## config.mk

```make
export PLATFORM = asap7
export DESIGN_NAME = intan_miso_capture
export DESIGN_NICKNAME = d
export VERILOG_FILES = /design/src/rtl/intan_pkg.sv /design/src/rtl/capture_fifo.sv /design/src/rtl/intan_miso_capture.sv
export SDC_FILE = /design/constraint.sdc
export NUM_CORES = 1
export LEC_CHECK = 0
export ABC_AREA = 1
export ABC_CLOCK_PERIOD_IN_PS = 560
export BUFFER_PORTS_ARGS = -buffer_cell BUFx2_ASAP7_75t_R
export CELL_PAD_IN_SITES_DETAIL_PLACEMENT = 0
export CELL_PAD_IN_SITES_GLOBAL_PLACEMENT = 2
export CORE_ASPECT_RATIO = 1.1
export CORE_MARGIN = 3
export CORE_UTILIZATION = 48
export CORNER = BC
export CTS_BUF_LIST = BUFx4_ASAP7_75t_R BUFx8_ASAP7_75t_R
export CTS_CLUSTER_DIAMETER = 30
export CTS_CLUSTER_SIZE = 16
export DETAILED_ROUTE_END_ITERATION = 10
export PLACE_DENSITY = 0.95
export SLEW_MARGIN = 20
export SYNTH_ARGS = -nofsm -noshare
export SYNTH_HDL_FRONTEND = slang
export SYNTH_HIERARCHICAL = 1
export SYNTH_MINIMUM_KEEP_SIZE = 0
export SYNTH_SLANG_ARGS = --single-unit
```

## constraint.sdc

```tcl
# times in ps, capacitances in fF
create_clock -name clk -period 560 [get_ports clk]
set_input_delay 112 -clock clk [delete_from_list [all_inputs] [get_ports clk]]
set_output_delay 112 -clock clk [all_outputs]
set_load 5 [all_outputs]
```

## src/rtl/intan_pkg.sv

```systemverilog
// Shared widths, FSM state and FIFO entry type for the Intan MISO capture block.
// Defining MISO_DDR_EN adds the falling-edge word (word_b) to the FIFO entry.
package intan_pkg;
    localparam int CHANNEL_W = 6;
    localparam int WORD_W    = 16;
    localparam int TS_W      = 32;

    localparam logic [4:0] BIT_CNT_MAX   = 5'd17;
    localparam logic [4:0] BIT_CNT_FRAME = 5'd16;

    typedef enum logic [1:0] {
        IDLE,
        SHIFT,
        FLUSH
    } cap_state_t;

    typedef struct packed {
        logic [WORD_W-1:0]    word;
`ifdef MISO_DDR_EN
        logic [WORD_W-1:0]    word_b;
`endif
        logic [CHANNEL_W-1:0] channel;
        logic [TS_W-1:0]      timestamp;
    } fifo_entry_t;

    // Saturating so that any overlong frame can never alias to a valid count.
    function automatic logic [4:0] bit_cnt_inc(input logic [4:0] cnt);
        return (cnt == BIT_CNT_MAX) ? cnt : cnt + 5'd1;
    endfunction
endpackage

```

## src/rtl/capture_fifo.sv

```systemverilog
// Power-of-two FIFO with first-word-fall-through head; pointers carry one extra
// wrap bit to separate full from empty. A push into a full FIFO is dropped unless a pop coincides.
module capture_fifo #(
    parameter int unsigned DEPTH = 4,
    parameter type         T     = logic [7:0]
) (
    input  logic i_clk,
    input  logic i_rst_n,
    input  logic i_push,
    input  T     i_data,
    input  logic i_pop,
    output T     o_data,
    output logic o_valid,
    output logic o_drop
);
    localparam int unsigned AW = (DEPTH > 1) ? $clog2(DEPTH) : 1;

    T            r_mem [DEPTH];
    logic [AW:0] r_wptr;
    logic [AW:0] r_rptr;
    logic        w_empty;
    logic        w_full;
    logic        w_pop;
    logic        w_push;

    assign w_empty = (r_wptr == r_rptr);
    assign w_full  = (r_wptr[AW] != r_rptr[AW]) && (r_wptr[AW-1:0] == r_rptr[AW-1:0]);
    assign w_pop   = i_pop && !w_empty;
    assign w_push  = i_push && (!w_full || w_pop);
    assign o_valid = !w_empty;
    assign o_data  = r_mem[r_rptr[AW-1:0]];
    assign o_drop  = i_push && !w_push;

    always_ff @(posedge i_clk or negedge i_rst_n) begin
        if (!i_rst_n) begin
            r_wptr <= '0;
            r_rptr <= '0;
            r_mem  <= '{default: '0};
        end else begin
            if (w_push) begin
                r_mem[r_wptr[AW-1:0]] <= i_data;
                r_wptr                <= r_wptr + 1'b1;
            end
            if (w_pop) begin
                r_rptr <= r_rptr + 1'b1;
            end
        end
    end
endmodule

```

## src/rtl/intan_miso_capture.sv

```systemverilog
// Captures one 16-bit MISO word per CS frame, tags it with channel/timestamp and queues it.
// Defining MISO_DDR_EN also captures a falling-edge word, exposed on out_data_b.
module intan_miso_capture
    import intan_pkg::*;
#(
    parameter int unsigned FIFO_DEPTH = 4,
    parameter int unsigned MISO_DELAY = 0
) (
    input  logic                 clk,
    input  logic                 reset,
    input  logic                 CS,
    input  logic                 SCLK,
    input  logic                 MISO,
    input  logic [CHANNEL_W-1:0] channel,
    input  logic [TS_W-1:0]      timestamp,
    output logic [WORD_W-1:0]    out_data,
`ifdef MISO_DDR_EN
    output logic [WORD_W-1:0]    out_data_b,
`endif
    output logic [CHANNEL_W-1:0] out_channel,
    output logic [TS_W-1:0]      out_timestamp,
    output logic                 out_valid,
    input  logic                 out_ready,
    output logic                 overflow,
    output logic                 frame_error
);
    localparam int unsigned PW = MISO_DELAY + 1;
    typedef logic [PW-1:0] pend_t;

    cap_state_t           r_state;
    cap_state_t           w_next;
    logic                 r_cs_d;
    logic                 r_sclk_d;
    logic                 r_cs_done;
    logic                 r_fall_held;
    pend_t                r_pend_r;
    logic [WORD_W-1:0]    r_word;
    logic [4:0]           r_cnt;
    logic [CHANNEL_W-1:0] r_chan;
    logic [TS_W-1:0]      r_ts;
    logic                 r_overflow;
    logic                 r_frame_error;
    logic                 w_cs_fall;
    logic                 w_cs_rise;
    logic                 w_sclk_rise;
    logic                 w_smp_r;
    logic                 w_drain_busy;
    logic                 w_frame_ok;
    logic                 w_start;
    logic                 w_shift_en;
    logic                 w_push;
    logic                 w_bad;
    logic                 w_drop;
    fifo_entry_t          w_wr_entry;
    fifo_entry_t          w_head;

    assign w_cs_fall   = !CS && r_cs_d;
    assign w_cs_rise   = CS && !r_cs_d;
    assign w_sclk_rise = SCLK && !r_sclk_d;
    assign w_smp_r     = r_pend_r[MISO_DELAY];

`ifdef MISO_DDR_EN
    pend_t             r_pend_f;
    logic [WORD_W-1:0] r_word_b;
    logic [4:0]        r_cnt_b;
    logic              w_sclk_fall;
    logic              w_smp_f;

    assign w_sclk_fall  = !SCLK && r_sclk_d;
    assign w_smp_f      = r_pend_f[MISO_DELAY];
    assign w_drain_busy = (|r_pend_r) || (|r_pend_f);
    assign w_frame_ok   = (r_cnt == BIT_CNT_FRAME) && (r_cnt_b == BIT_CNT_FRAME);

    always_ff @(posedge clk or negedge reset) begin
        if (!reset) begin
            r_pend_f <= '0;
            r_word_b <= '0;
            r_cnt_b  <= '0;
        end else begin
            r_pend_f <= (r_pend_f << 1) | pend_t'(w_shift_en && w_sclk_fall);
            if (w_start) begin
                r_word_b <= '0;
                r_cnt_b  <= '0;
            end else if (w_smp_f) begin
                r_word_b <= {r_word_b[WORD_W-2:0], MISO};
                r_cnt_b  <= bit_cnt_inc(r_cnt_b);
            end
        end
    end
`else
    assign w_drain_busy = |r_pend_r;
    assign w_frame_ok   = (r_cnt == BIT_CNT_FRAME);
`endif

    always_ff @(posedge clk or negedge reset) begin
        if (!reset) begin
            r_state <= IDLE;
        end else begin
            r_state <= w_next;
        end
    end

    // FLUSH waits for the sample delay line to drain so late bits still count.
    always_comb begin
        w_next = r_state;
        case (r_state)
            IDLE:    if (w_cs_fall || r_fall_held) w_next = SHIFT;
            SHIFT:   if ((w_cs_rise || r_cs_done) && !w_drain_busy) w_next = FLUSH;
            FLUSH:   w_next = IDLE;
            default: w_next = IDLE;
        endcase
    end

    always_comb begin
        w_start    = 1'b0;
        w_shift_en = 1'b0;
        w_push     = 1'b0;
        w_bad      = 1'b0;
        case (r_state)
            IDLE:  w_start = w_cs_fall || r_fall_held;
            SHIFT: w_shift_en = !CS && !r_cs_done;
            FLUSH: begin
                w_push = w_frame_ok;
                w_bad  = !w_frame_ok;
            end
            default: ;
        endcase
    end

    always_ff @(posedge clk or negedge reset) begin
        if (!reset) begin
            r_cs_d        <= 1'b0;
            r_sclk_d      <= 1'b0;
            r_cs_done     <= 1'b0;
            r_fall_held   <= 1'b0;
            r_pend_r      <= '0;
            r_word        <= '0;
            r_cnt         <= '0;
            r_chan        <= '0;
            r_ts          <= '0;
            r_overflow    <= 1'b0;
            r_frame_error <= 1'b0;
        end else begin
            r_cs_d   <= CS;
            r_sclk_d <= SCLK;
            r_pend_r <= (r_pend_r << 1) | pend_t'(w_shift_en && w_sclk_rise);
            if (w_start) begin
                r_chan      <= channel;
                r_ts        <= timestamp;
                r_word      <= '0;
                r_cnt       <= '0;
                r_cs_done   <= 1'b0;
                r_fall_held <= 1'b0;
            end else begin
                // A new frame starting before IDLE is reached is replayed from IDLE.
                if (r_state != IDLE && w_cs_fall) r_fall_held <= 1'b1;
                if (r_state == SHIFT && w_cs_rise) r_cs_done <= 1'b1;
                if (w_smp_r) begin
                    r_word <= {r_word[WORD_W-2:0], MISO};
                    r_cnt  <= bit_cnt_inc(r_cnt);
                end
            end
            if (r_state == FLUSH) r_cs_done <= 1'b0;
            if (w_bad) r_frame_error <= 1'b1;
            if (w_drop) r_overflow <= 1'b1;
        end
    end

    always_comb begin
        w_wr_entry           = '0;
        w_wr_entry.word      = r_word;
`ifdef MISO_DDR_EN
        w_wr_entry.word_b    = r_word_b;
`endif
        w_wr_entry.channel   = r_chan;
        w_wr_entry.timestamp = r_ts;
    end

    capture_fifo #(
        .DEPTH (FIFO_DEPTH),
        .T     (fifo_entry_t)
    ) u_fifo (
        .i_clk   (clk),
        .i_rst_n (reset),
        .i_push  (w_push),
        .i_data  (w_wr_entry),
        .i_pop   (out_ready),
        .o_data  (w_head),
        .o_valid (out_valid),
        .o_drop  (w_drop)
    );

    assign out_data      = w_head.word;
`ifdef MISO_DDR_EN
    assign out_data_b    = w_head.word_b;
`endif
    assign out_channel   = w_head.channel;
    assign out_timestamp = w_head.timestamp;
    assign overflow      = r_overflow;
    assign frame_error   = r_frame_error;
endmodule

```

==> results of run 1 <==
==> area by class of cell <==
type	count	share of cell area [%]
Tap cell	186	1.82
Sequential cell	290	36.9
Timing Repair Buffer	138	3.88
Tie cell	290	4.25
Inverter	299	4.41
Clock buffer	23	1.35
Multi-Input combinational cell	1053	47.4
Clock inverter	1	0.0635
==> cells in the final DEF, fill, tap and decap left out, drive strengths merged <==
master	netlist	routed
INV	299	300
DFFASRHQN	290	290
TIEHI	2	290
NAND2	236	236
OAI21	228	228
NAND3	217	217
AO21	164	164
BUF	193	161
NOR2	68	68
AND3	56	56
AO22	54	54
AND2	8	8
XOR2	8	8
AOI21	5	5
XNOR2	2	2
AND5	1	1
AOI211	1	1
OA211	1	1
AO32	1	1
AND4	1	1
OR2	1	1
OA21	1	1
==> layer usage <==
layer  GRT usage (%)  share of wire [%]  up-vias  wire length [um]
M4              1.25                8.3      117               467
M3              15.5                 52      817              2940
M6                 0                  0        0                 0
M7                 0                  0        -                 0
M1                 -                  -     5916                 -
M5              1.38                2.7        0               154
M2              16.7                 37     9616              2050
==> critical path, stage by stage, from the launching register on <==
cell and delay, ps:
DFFASRHQNx1 45, BUFx3 42, AND2x2 72, AO22x1 42
AO21x1 16, BUFx2 20
==> cell families after synthesis <==
group / Yosys count / share of synthesized area, %
compound gates: 455 / 17.4
buf+inv: 492 / 11.1
other cells: 2 / 0.0310
flops: 290 / 38.9
xor+xnor: 10 / 0.588
simple gates: 588 / 31.9
==> power breakdown <==
group | switching, mW | internal, mW | leakage, nW
Clock | 0.254 | 0.189 | 3.68
Combinational | 0.515 | 0.131 | 118
Sequential | 0.0249 | 0.567 | 29.5
Total | 0.794 | 0.887 | 152
==> per-stage QoR <==
step	setup WS (ps)	hold slack [ps]	area, um2	utilization [%]
final	122	37.1	298	51.5
after detailed placement	194	37.2	294	50.8
after global placement	193	37.3	294	50.8
after floorplan	289	35.8	295	-
after CTS	121	37.5	298	51.5
after global routing	106	39.0	298	51.5
==> final timing paths <==
kind                                  start                 to  slack [ps]  cells after the start
setup / recovery           u_fifo/r_rptr[0]  out_timestamp[25]         122                      5
hold / removal                  frame_error        frame_error          37                      1
setup reg to reg           u_fifo/r_wptr[1]   u_fifo/r_mem[23]         189                      5
hold reg to reg                 frame_error        frame_error          37                      1
max in group asynchronous             reset          r_word[0]         382                      2
min in group asynchronous             reset           r_ts[10]          44                      1
==> flip-flops by register name (all words and copies together), names as in the netlist, 2 cells and up <==
register and flops:
r_chan 6, r_cnt 5, u_fifo/r_mem 216, u_fifo/r_wptr 3, u_fifo/r_rptr 3, r_state 2, r_ts 32, r_word 16
==> flow_summary.html, run 1 <==
<table>
<tr><th>Metric</th><th>Value</th></tr>
<tr><th colspan="2">Timing</th></tr>
<tr><td>Unrepaired setup endpoints after global routing</td><td>false</td></tr>
<tr><td>Final cycle utilization of the critical path</td><td>78.3%</td></tr>
<tr><td>Clock period minus final worst setup slack</td><td>438 ps</td></tr>
<tr><td>Worst-margin pin slew</td><td>221 ps</td></tr>
<tr><td>Hold Vio Cnt, Final</td><td>0</td></tr>
<tr><td>Total negative setup slack</td><td>0 ps</td></tr>
<tr><td>FMAX</td><td>2.28 GHz</td></tr>
<tr><td>Setup-violating endpoint count in the final report</td><td>0</td></tr>
<tr><td>Clk_skew</td><td>5.64 ps</td></tr>
<tr><td>Count of pins over their slew limit</td><td>0</td></tr>
<tr><td>Slew Limit Headroom</td><td>31.0%</td></tr>
<tr><th colspan="2">Cells and area</th></tr>
<tr><td>Share of final-layout standard cells stronger than drive strength 1</td><td>20.2%</td></tr>
<tr><td>Synthesis-to-finish area growth</td><td>5.55%</td></tr>
<tr><td>Count of inserted antenna diode cells</td><td>0</td></tr>
<tr><td>Number of nets in the finished design</td><td>2138</td></tr>
<tr><td>Filler-free cell count of the finished design</td><td>2280</td></tr>
<tr><td>Area of combinational cells with multiple inputs</td><td>141 um2</td></tr>
<tr><td>Storage cell area</td><td>110 um2</td></tr>
<tr><td>Total of fill cells in the finished design</td><td>2941</td></tr>
<tr><th colspan="2">Logic synthesis</th></tr>
<tr><td>Area share of the leading cell type in the synthesized netlist</td><td>38.9%</td></tr>
<tr><td>Synth top area cells</td><td>DFFASRHQNx1 39%, NAND3x2 13%, OAI21x1 9.4%</td></tr>
<tr><td>Post-synth design cell area</td><td>283 um2</td></tr>
<tr><td>Distinct cells, synth</td><td>35</td></tr>
<tr><td>Most frequently used flop master after synthesis</td><td>DFFASRHQNx1</td></tr>
<tr><td>Synth top cells by count</td><td>295 x INVx1, 290 x DFFASRHQNx1, 228 x OAI21x1</td></tr>
<tr><td>Mean instance size in the synthesized netlist</td><td>0.154 um2</td></tr>
<tr><td>Most frequent cell after synthesis</td><td>INVx1</td></tr>
<tr><td>Post-synthesis register bit count</td><td>290</td></tr>
<tr><td>Share of synthesized area occupied by flip-flops and latches</td><td>38.9%</td></tr>
<tr><td>Number of instances in the synthesized netlist</td><td>1837</td></tr>
<tr><td>Library cell occupying the most area in the post-synthesis netlist</td><td>DFFASRHQNx1</td></tr>
<tr><td>Fraction of synthesis flops using an asynchronous set or reset pin</td><td>100%</td></tr>
<tr><td>Number of warnings issued by yosys</td><td>33</td></tr>
<tr><th colspan="2">Floorplan</th></tr>
<tr><td>Core region area</td><td>579 um2</td></tr>
<tr><td>Die Footprint</td><td>916 um2</td></tr>
<tr><td>Core Rows</td><td>93</td></tr>
<tr><td>Effective utilization at floorplan</td><td>48.8%</td></tr>
<tr><td>Die Span X</td><td>29.1 um</td></tr>
<tr><td>Floorplan die height</td><td>31.4 um</td></tr>
<tr><td>Number of top-level pins</td><td>101</td></tr>
<tr><th colspan="2">Clock tree</th></tr>
<tr><td>Clock Sink Count</td><td>290</td></tr>
<tr><td>Level count of the clock H-tree</td><td>1</td></tr>
<tr><td>Total clock buffers created by CTS</td><td>22</td></tr>
<tr><td>Clock tree from TritonCTS</td><td>done</td></tr>
<tr><td>Number of buffers added for setup after CTS</td><td>0</td></tr>
<tr><td>Register clock-pin slew on the reported worst setup and hold paths</td><td>17 ps</td></tr>
<tr><td>Count of hold buffers inserted by post-cts repair</td><td>0</td></tr>
<tr><td>Worst-case clock buffer depth</td><td>3</td></tr>
<tr><td>CTS Root Cell</td><td>BUFx8</td></tr>
<tr><td>Count of instances resized after the clock tree is built</td><td>0</td></tr>
<tr><td>Worst-Skew Late Latency</td><td>65 ps</td></tr>
<tr><th colspan="2">Route</th></tr>
<tr><td>Post-detailed-route wirelength per cell</td><td>2.46 um</td></tr>
<tr><td>Detailed-route via count</td><td>16.5k</td></tr>
<tr><td>DRT antenna net count</td><td>0</td></tr>
<tr><td>DRC marker count from the first detailed-route iteration</td><td>293</td></tr>
<tr><td>Total Wirelength</td><td>5620 um</td></tr>
<tr><td>Router iterations before antenna repair</td><td>3</td></tr>
<tr><td>Post-detailed-route via-to-cell ratio</td><td>7.22</td></tr>
<tr><td>Post-route DRC violation count</td><td>0</td></tr>
<tr><th colspan="2">Global route</th></tr>
<tr><td>Via count of the first global-routing pass</td><td>15.2k</td></tr>
<tr><td>Total track usage</td><td>7.22%</td></tr>
<tr><td>Global-route wire length before repair</td><td>8660 um</td></tr>
<tr><td>Pin count of the biggest net entering global routing</td><td>84</td></tr>
<tr><td>Total overflow reported by the global router</td><td>0</td></tr>
<tr><th colspan="2">Critical path</th></tr>
<tr><td>Class of the most critical setup path</td><td>register to primary output</td></tr>
<tr><td>Critical Path End Type</td><td>primary output</td></tr>
<tr><td>Element type at the critical path start</td><td>register</td></tr>
<tr><td>Worst path required time</td><td>448 ps</td></tr>
<tr><td>CP Data Arrival Time</td><td>326 ps</td></tr>
<tr><td>Worst-path maximum fanout</td><td>54</td></tr>
<tr><th colspan="2">Placed design</th></tr>
<tr><td>Cell count after placement</td><td>2256</td></tr>
<tr><td>RePlAce Congestion</td><td>0.558</td></tr>
<tr><td>HPWL reported at the end of detailed placement</td><td>3590 um</td></tr>
<tr><td>Input/output buffers</td><td>100</td></tr>
<tr><th colspan="2">Worst hold path</th></tr>
<tr><td>Hold crit path type</td><td>register to register</td></tr>
<tr><th colspan="2">Power and ir drop</th></tr>
<tr><td>Pwr/cell area</td><td>5630 mW/mm2</td></tr>
<tr><td>Leakage power figure</td><td>152 nW</td></tr>
<tr><td>Maximum vdd ir drop</td><td>3.19 mV</td></tr>
<tr><td>Tot Pwr</td><td>1.68 mW</td></tr>
<tr><th colspan="2">Job</th></tr>
<tr><td>Max-cap violations</td><td>0</td></tr>
<tr><th colspan="2">Status</th></tr>
<tr><td>Result of the run</td><td>finished, final reports clean</td></tr>
</table>
Note: power is estimated with default switching activity, not from simulation.
==> inputs of run 2 (changes only) <==
--- a/config.mk
+++ b/config.mk
@@ -6,19 +6,19 @@
 export NUM_CORES = 1
 export LEC_CHECK = 0
 export ABC_AREA = 1
-export ABC_CLOCK_PERIOD_IN_PS = 560
+export ABC_CLOCK_PERIOD_IN_PS = 390
 export BUFFER_PORTS_ARGS = -buffer_cell BUFx2_ASAP7_75t_R
 export CELL_PAD_IN_SITES_DETAIL_PLACEMENT = 0
 export CELL_PAD_IN_SITES_GLOBAL_PLACEMENT = 2
 export CORE_ASPECT_RATIO = 1.1
 export CORE_MARGIN = 3
-export CORE_UTILIZATION = 48
+export CORE_UTILIZATION = 41
 export CORNER = BC
 export CTS_BUF_LIST = BUFx4_ASAP7_75t_R BUFx8_ASAP7_75t_R
 export CTS_CLUSTER_DIAMETER = 30
 export CTS_CLUSTER_SIZE = 16
 export DETAILED_ROUTE_END_ITERATION = 10
-export PLACE_DENSITY = 0.95
+export PLACE_DENSITY = 0.92
 export SLEW_MARGIN = 20
 export SYNTH_ARGS = -nofsm -noshare
 export SYNTH_HDL_FRONTEND = slang
==> constraint.sdc (replaced) <==
# times in ps, capacitances in fF
create_clock -name clk -period 390 [get_ports clk]
set_input_delay 78 -clock clk [delete_from_list [all_inputs] [get_ports clk]]
set_output_delay 78 -clock clk [all_outputs]
set_load 5 [all_outputs]
==> run 2 against run 1 <==
Effect of this change:
- die area up 14%
- sequential power up 44%
- worst setup slack worse by 100 ps
- sequential cell count unchanged
- register-to-register slack worse by 98 ps
- clock power up 44%
- design area up 1.1%
- final cell count up 1.7%
- core utilization down 7.3 points
- critical path type unchanged
- largest power group unchanged
==> flow_summary.html, run 2 (synthesized netlist as in run 1, its figures left out) <==
<table>
<tr><th>Metric</th><th>Value</th></tr>
<tr><th colspan="2">Status</th></tr>
<tr><td>Result of the run</td><td>finished, final reports clean (unchanged)</td></tr>
<tr><th colspan="2">Cells and area</th></tr>
<tr><td>Share of final-layout standard cells stronger than drive strength 1</td><td>21.0% (was 20.2%)</td></tr>
<tr><td>Synthesis-to-finish area growth</td><td>6.72% (was 5.55%)</td></tr>
<tr><td>Commonest non-fill, non-tap cell in the layout</td><td>INVx1 (unchanged)</td></tr>
<tr><td>Most frequent cells in the layout</td><td>293 x INVx1, 290 x DFFASRHQNx1, 290 x TIEHIx1, 228 x OAI21x1, 160 x AO21x1 (unchanged)</td></tr>
<tr><td>Total of fill cells in the finished design</td><td>3282 (was 2941)</td></tr>
<tr><td>Count of inserted antenna diode cells</td><td>0 (unchanged)</td></tr>
<tr><td>Largest registers in the final layout</td><td>u_fifo/r_mem (216), r_ts (32), r_word (16) (unchanged)</td></tr>
<tr><td>Max FFs per register</td><td>216 (unchanged)</td></tr>
<tr><td>Number of nets in the finished design</td><td>2160 (was 2138)</td></tr>
<tr><td>Register containing the most flip-flops in the final layout</td><td>u_fifo/r_mem (unchanged)</td></tr>
<tr><th colspan="2">Power and ir drop</th></tr>
<tr><td>Switching Share</td><td>47.0% (was 47.2%)</td></tr>
<tr><td>Leakage power figure</td><td>156 nW (was 152 nW)</td></tr>
<tr><td>Combinational share of power</td><td>38.5% (was 38.4%)</td></tr>
<tr><td>Cell Int Power</td><td>1.28 mW (was 0.887 mW)</td></tr>
<tr><td>Switching power of the nets</td><td>1.14 mW (was 0.794 mW)</td></tr>
<tr><td>Pwr/cell area</td><td>8030 mW/mm2 (was 5630 mW/mm2)</td></tr>
<tr><td>Clock power frac</td><td>26.3% (was 26.4%)</td></tr>
<tr><td>Tot Pwr</td><td>2.42 mW (was 1.68 mW)</td></tr>
<tr><td>Sequential group share of total power</td><td>35.2% (about the same)</td></tr>
<tr><td>Maximum vdd ir drop</td><td>4.42 mV (was 3.19 mV)</td></tr>
<tr><th colspan="2">Placed design</th></tr>
<tr><td>HPWL reported at the end of detailed placement</td><td>3950 um (was 3590 um)</td></tr>
<tr><td>Input/output buffers</td><td>100 (unchanged)</td></tr>
<tr><td>RePlAce Congestion</td><td>0.545 (was 0.558)</td></tr>
<tr><th colspan="2">Clock tree</th></tr>
<tr><td>Clock tree from TritonCTS</td><td>done (unchanged)</td></tr>
<tr><td>CTS Root Cell</td><td>BUFx8 (unchanged)</td></tr>
<tr><td>Total clock buffers created by CTS</td><td>22 (unchanged)</td></tr>
<tr><td>Count of hold buffers inserted by post-cts repair</td><td>0 (unchanged)</td></tr>
<tr><td>Worst-Skew Late Latency</td><td>65 ps (about the same)</td></tr>
<tr><td>Clock Sink Count</td><td>290 (unchanged)</td></tr>
<tr><td>Count of instances resized after the clock tree is built</td><td>0 (unchanged)</td></tr>
<tr><td>Level count of the clock H-tree</td><td>1 (unchanged)</td></tr>
<tr><td>Register clock-pin slew on the reported worst setup and hold paths</td><td>16 ps (was 17 ps)</td></tr>
<tr><td>Number of buffers added for setup after CTS</td><td>0 (unchanged)</td></tr>
<tr><td>Worst-case clock buffer depth</td><td>3 (unchanged)</td></tr>
<tr><th colspan="2">Global route</th></tr>
<tr><td>Total overflow reported by the global router</td><td>0 (unchanged)</td></tr>
<tr><td>Total track usage</td><td>6.72% (was 7.22%)</td></tr>
<tr><td>Via count of the first global-routing pass</td><td>15.5k (was 15.2k)</td></tr>
<tr><td>Pin count of the biggest net entering global routing</td><td>85 (was 84)</td></tr>
<tr><td>Global-route wire length before repair</td><td>8990 um (was 8660 um)</td></tr>
<tr><th colspan="2">Critical path</th></tr>
<tr><td>Count of cells along the worst register-to-register path</td><td>8 (was 5)</td></tr>
<tr><td>Class of the most critical setup path</td><td>register to primary output (unchanged)</td></tr>
<tr><td>Worst-path maximum fanout</td><td>58 (was 54)</td></tr>
<tr><td>CP Data Arrival Time</td><td>292 ps (was 326 ps)</td></tr>
<tr><td>Critical Path End Type</td><td>primary output (unchanged)</td></tr>
<tr><td>Element type at the critical path start</td><td>register (unchanged)</td></tr>
<tr><td>Register-to-register setup slack</td><td>91 ps (was 189 ps)</td></tr>
<tr><td>Worst path required time</td><td>312 ps (was 448 ps)</td></tr>
<tr><td>R2r endpoint</td><td>u_fifo/r_mem[135] (was u_fifo/r_mem[23])</td></tr>
<tr><td>Critical register-to-register path startpoint</td><td>u_fifo/r_rptr[0] (was u_fifo/r_wptr[1])</td></tr>
<tr><th colspan="2">Timing</th></tr>
<tr><td>Slew Limit Headroom</td><td>34.8% (was 31.0%)</td></tr>
<tr><td>Final cycle utilization of the critical path</td><td>94.9%</td></tr>
<tr><td>Clock period minus final worst setup slack</td><td>370 ps</td></tr>
<tr><td>Setup-violating endpoint count in the final report</td><td>0 (unchanged)</td></tr>
<tr><td>Worst-margin pin slew</td><td>209 ps (was 221 ps)</td></tr>
<tr><td>Unrepaired setup endpoints after global routing</td><td>false (unchanged)</td></tr>
<tr><td>Total negative setup slack</td><td>0 ps (unchanged)</td></tr>
<tr><td>FMAX</td><td>2.70 GHz</td></tr>
<tr><td>Clk_skew</td><td>4.81 ps (was 5.64 ps)</td></tr>
<tr><td>Hold Vio Cnt, Final</td><td>0 (unchanged)</td></tr>
<tr><td>Count of pins over their slew limit</td><td>0 (unchanged)</td></tr>
<tr><th colspan="2">Route</th></tr>
<tr><td>DRT antenna net count</td><td>0 (unchanged)</td></tr>
<tr><td>Post-detailed-route wirelength per cell</td><td>2.53 um (was 2.46 um)</td></tr>
<tr><td>Total Wirelength</td><td>5870 um (was 5620 um)</td></tr>
<tr><td>Router iterations before antenna repair</td><td>4 (was 3)</td></tr>
<tr><td>Detailed-route via count</td><td>16.6k (was 16.5k)</td></tr>
<tr><td>Post-route DRC violation count</td><td>0 (unchanged)</td></tr>
<tr><td>DRC marker count from the first detailed-route iteration</td><td>331 (was 293)</td></tr>
<tr><td>Post-detailed-route via-to-cell ratio</td><td>7.14 (was 7.22)</td></tr>
<tr><th colspan="2">Floorplan</th></tr>
<tr><td>Core region area</td><td>682 um2 (was 579 um2)</td></tr>
<tr><td>Number of top-level pins</td><td>101 (unchanged)</td></tr>
<tr><td>Floorplan die height</td><td>33.5 um (was 31.4 um)</td></tr>
<tr><td>Die Span X</td><td>31.0 um (was 29.1 um)</td></tr>
<tr><td>Die Footprint</td><td>0.00104 mm2 (was 916 um2)</td></tr>
<tr><td>Effective utilization at floorplan</td><td>41.5% (was 48.8%)</td></tr>
<tr><td>Core Rows</td><td>101 (was 93)</td></tr>
<tr><th colspan="2">Job</th></tr>
<tr><td>Max-cap violations</td><td>0 (unchanged)</td></tr>
<tr><th colspan="2">Worst hold path</th></tr>
<tr><td>Hold crit path type</td><td>primary input to asynchronous set/reset pin (was register to register)</td></tr>
</table>
[run 2: changes by cell type in the layout (fill, tap and decap cells not counted)]
| cell | delta |
|---|---|
| BUFx10 | -1 |
| BUFx16f | +1 |
| BUFx6f | +14 |
| BUFx3 | +8 |
[run 2: critical path: stages (launching register included)]
cell	delay, ps
DFFASRHQNx1	46
BUFx6f	33
NOR2x1	17
BUFx3	24
AO22x1	33
AO21x1	17
BUFx2	20
[run 2: how the worst max path moves through the flow]
stage | startpoint | end | slack (ps) | cells past startpoint
floorplan | u_fifo/r_rptr[1] | out_channel[0] | 153 | 5
global placement | u_fifo/r_rptr[0] | out_data[4] | 105 | 4
detailed placement | u_fifo/r_rptr[0] | out_timestamp[24] | 96 | 4
CTS | u_fifo/r_rptr[0] | out_timestamp[24] | 23 | 4
global route | u_fifo/r_rptr[1] | out_data[2] | 8 | 6
finish | u_fifo/r_rptr[1] | out_data[2] | 20 | 6
[run 2: layout make-up]
class | count | area (um2) | share of cell area, %
Clock buffer | 23 | 4.02 | 1.33
Clock inverter | 1 | 0.190 | 0.0628
Inverter | 299 | 13.2 | 4.37
Multi-Input combinational cell | 1053 | 141 | 46.9
Sequential cell | 290 | 110 | 36.4
Tap cell | 202 | 5.89 | 1.95
Tie cell | 290 | 12.7 | 4.21
Timing Repair Buffer | 160 | 14.4 | 4.78
[run 2: per-layer routing]
metal	vias up	global-route usage (%)	part of all wire [%]	wire length [um]
M7	-	0	0	0
M6	0	0	0	0
M5	4	1.23	2.7	158
M4	112	1.27	7.6	444
M3	701	14.7	52	3070
M2	9779	15.1	37	2200
M1	5957	-	-	-
[run 2: through the flow]
stage	instance area [um2]	util [%]	hold slack (ps)	worst slack, ps	std cells
floorplan	295	-	35.8	153	2125
global placement	297	43.6	37.2	105	2293
detailed placement	297	43.6	37.5	96.5	2293
CTS	301	44.2	5.59	23.2	2317
global route	302	44.2	1.04	8.36	2318
finish	302	44.2	4.51	19.7	2318
[run 2: power by group through the flow]
stage	sequential, mW	clock (mW)	combinational [mW]
after floorplan	0.868	0	0.896
after global placement	0.871	0	0.925
after detailed placement	0.872	0	0.936
after CTS	0.853	0.647	0.937
after global routing	0.856	0.677	0.977
final	0.852	0.638	0.932
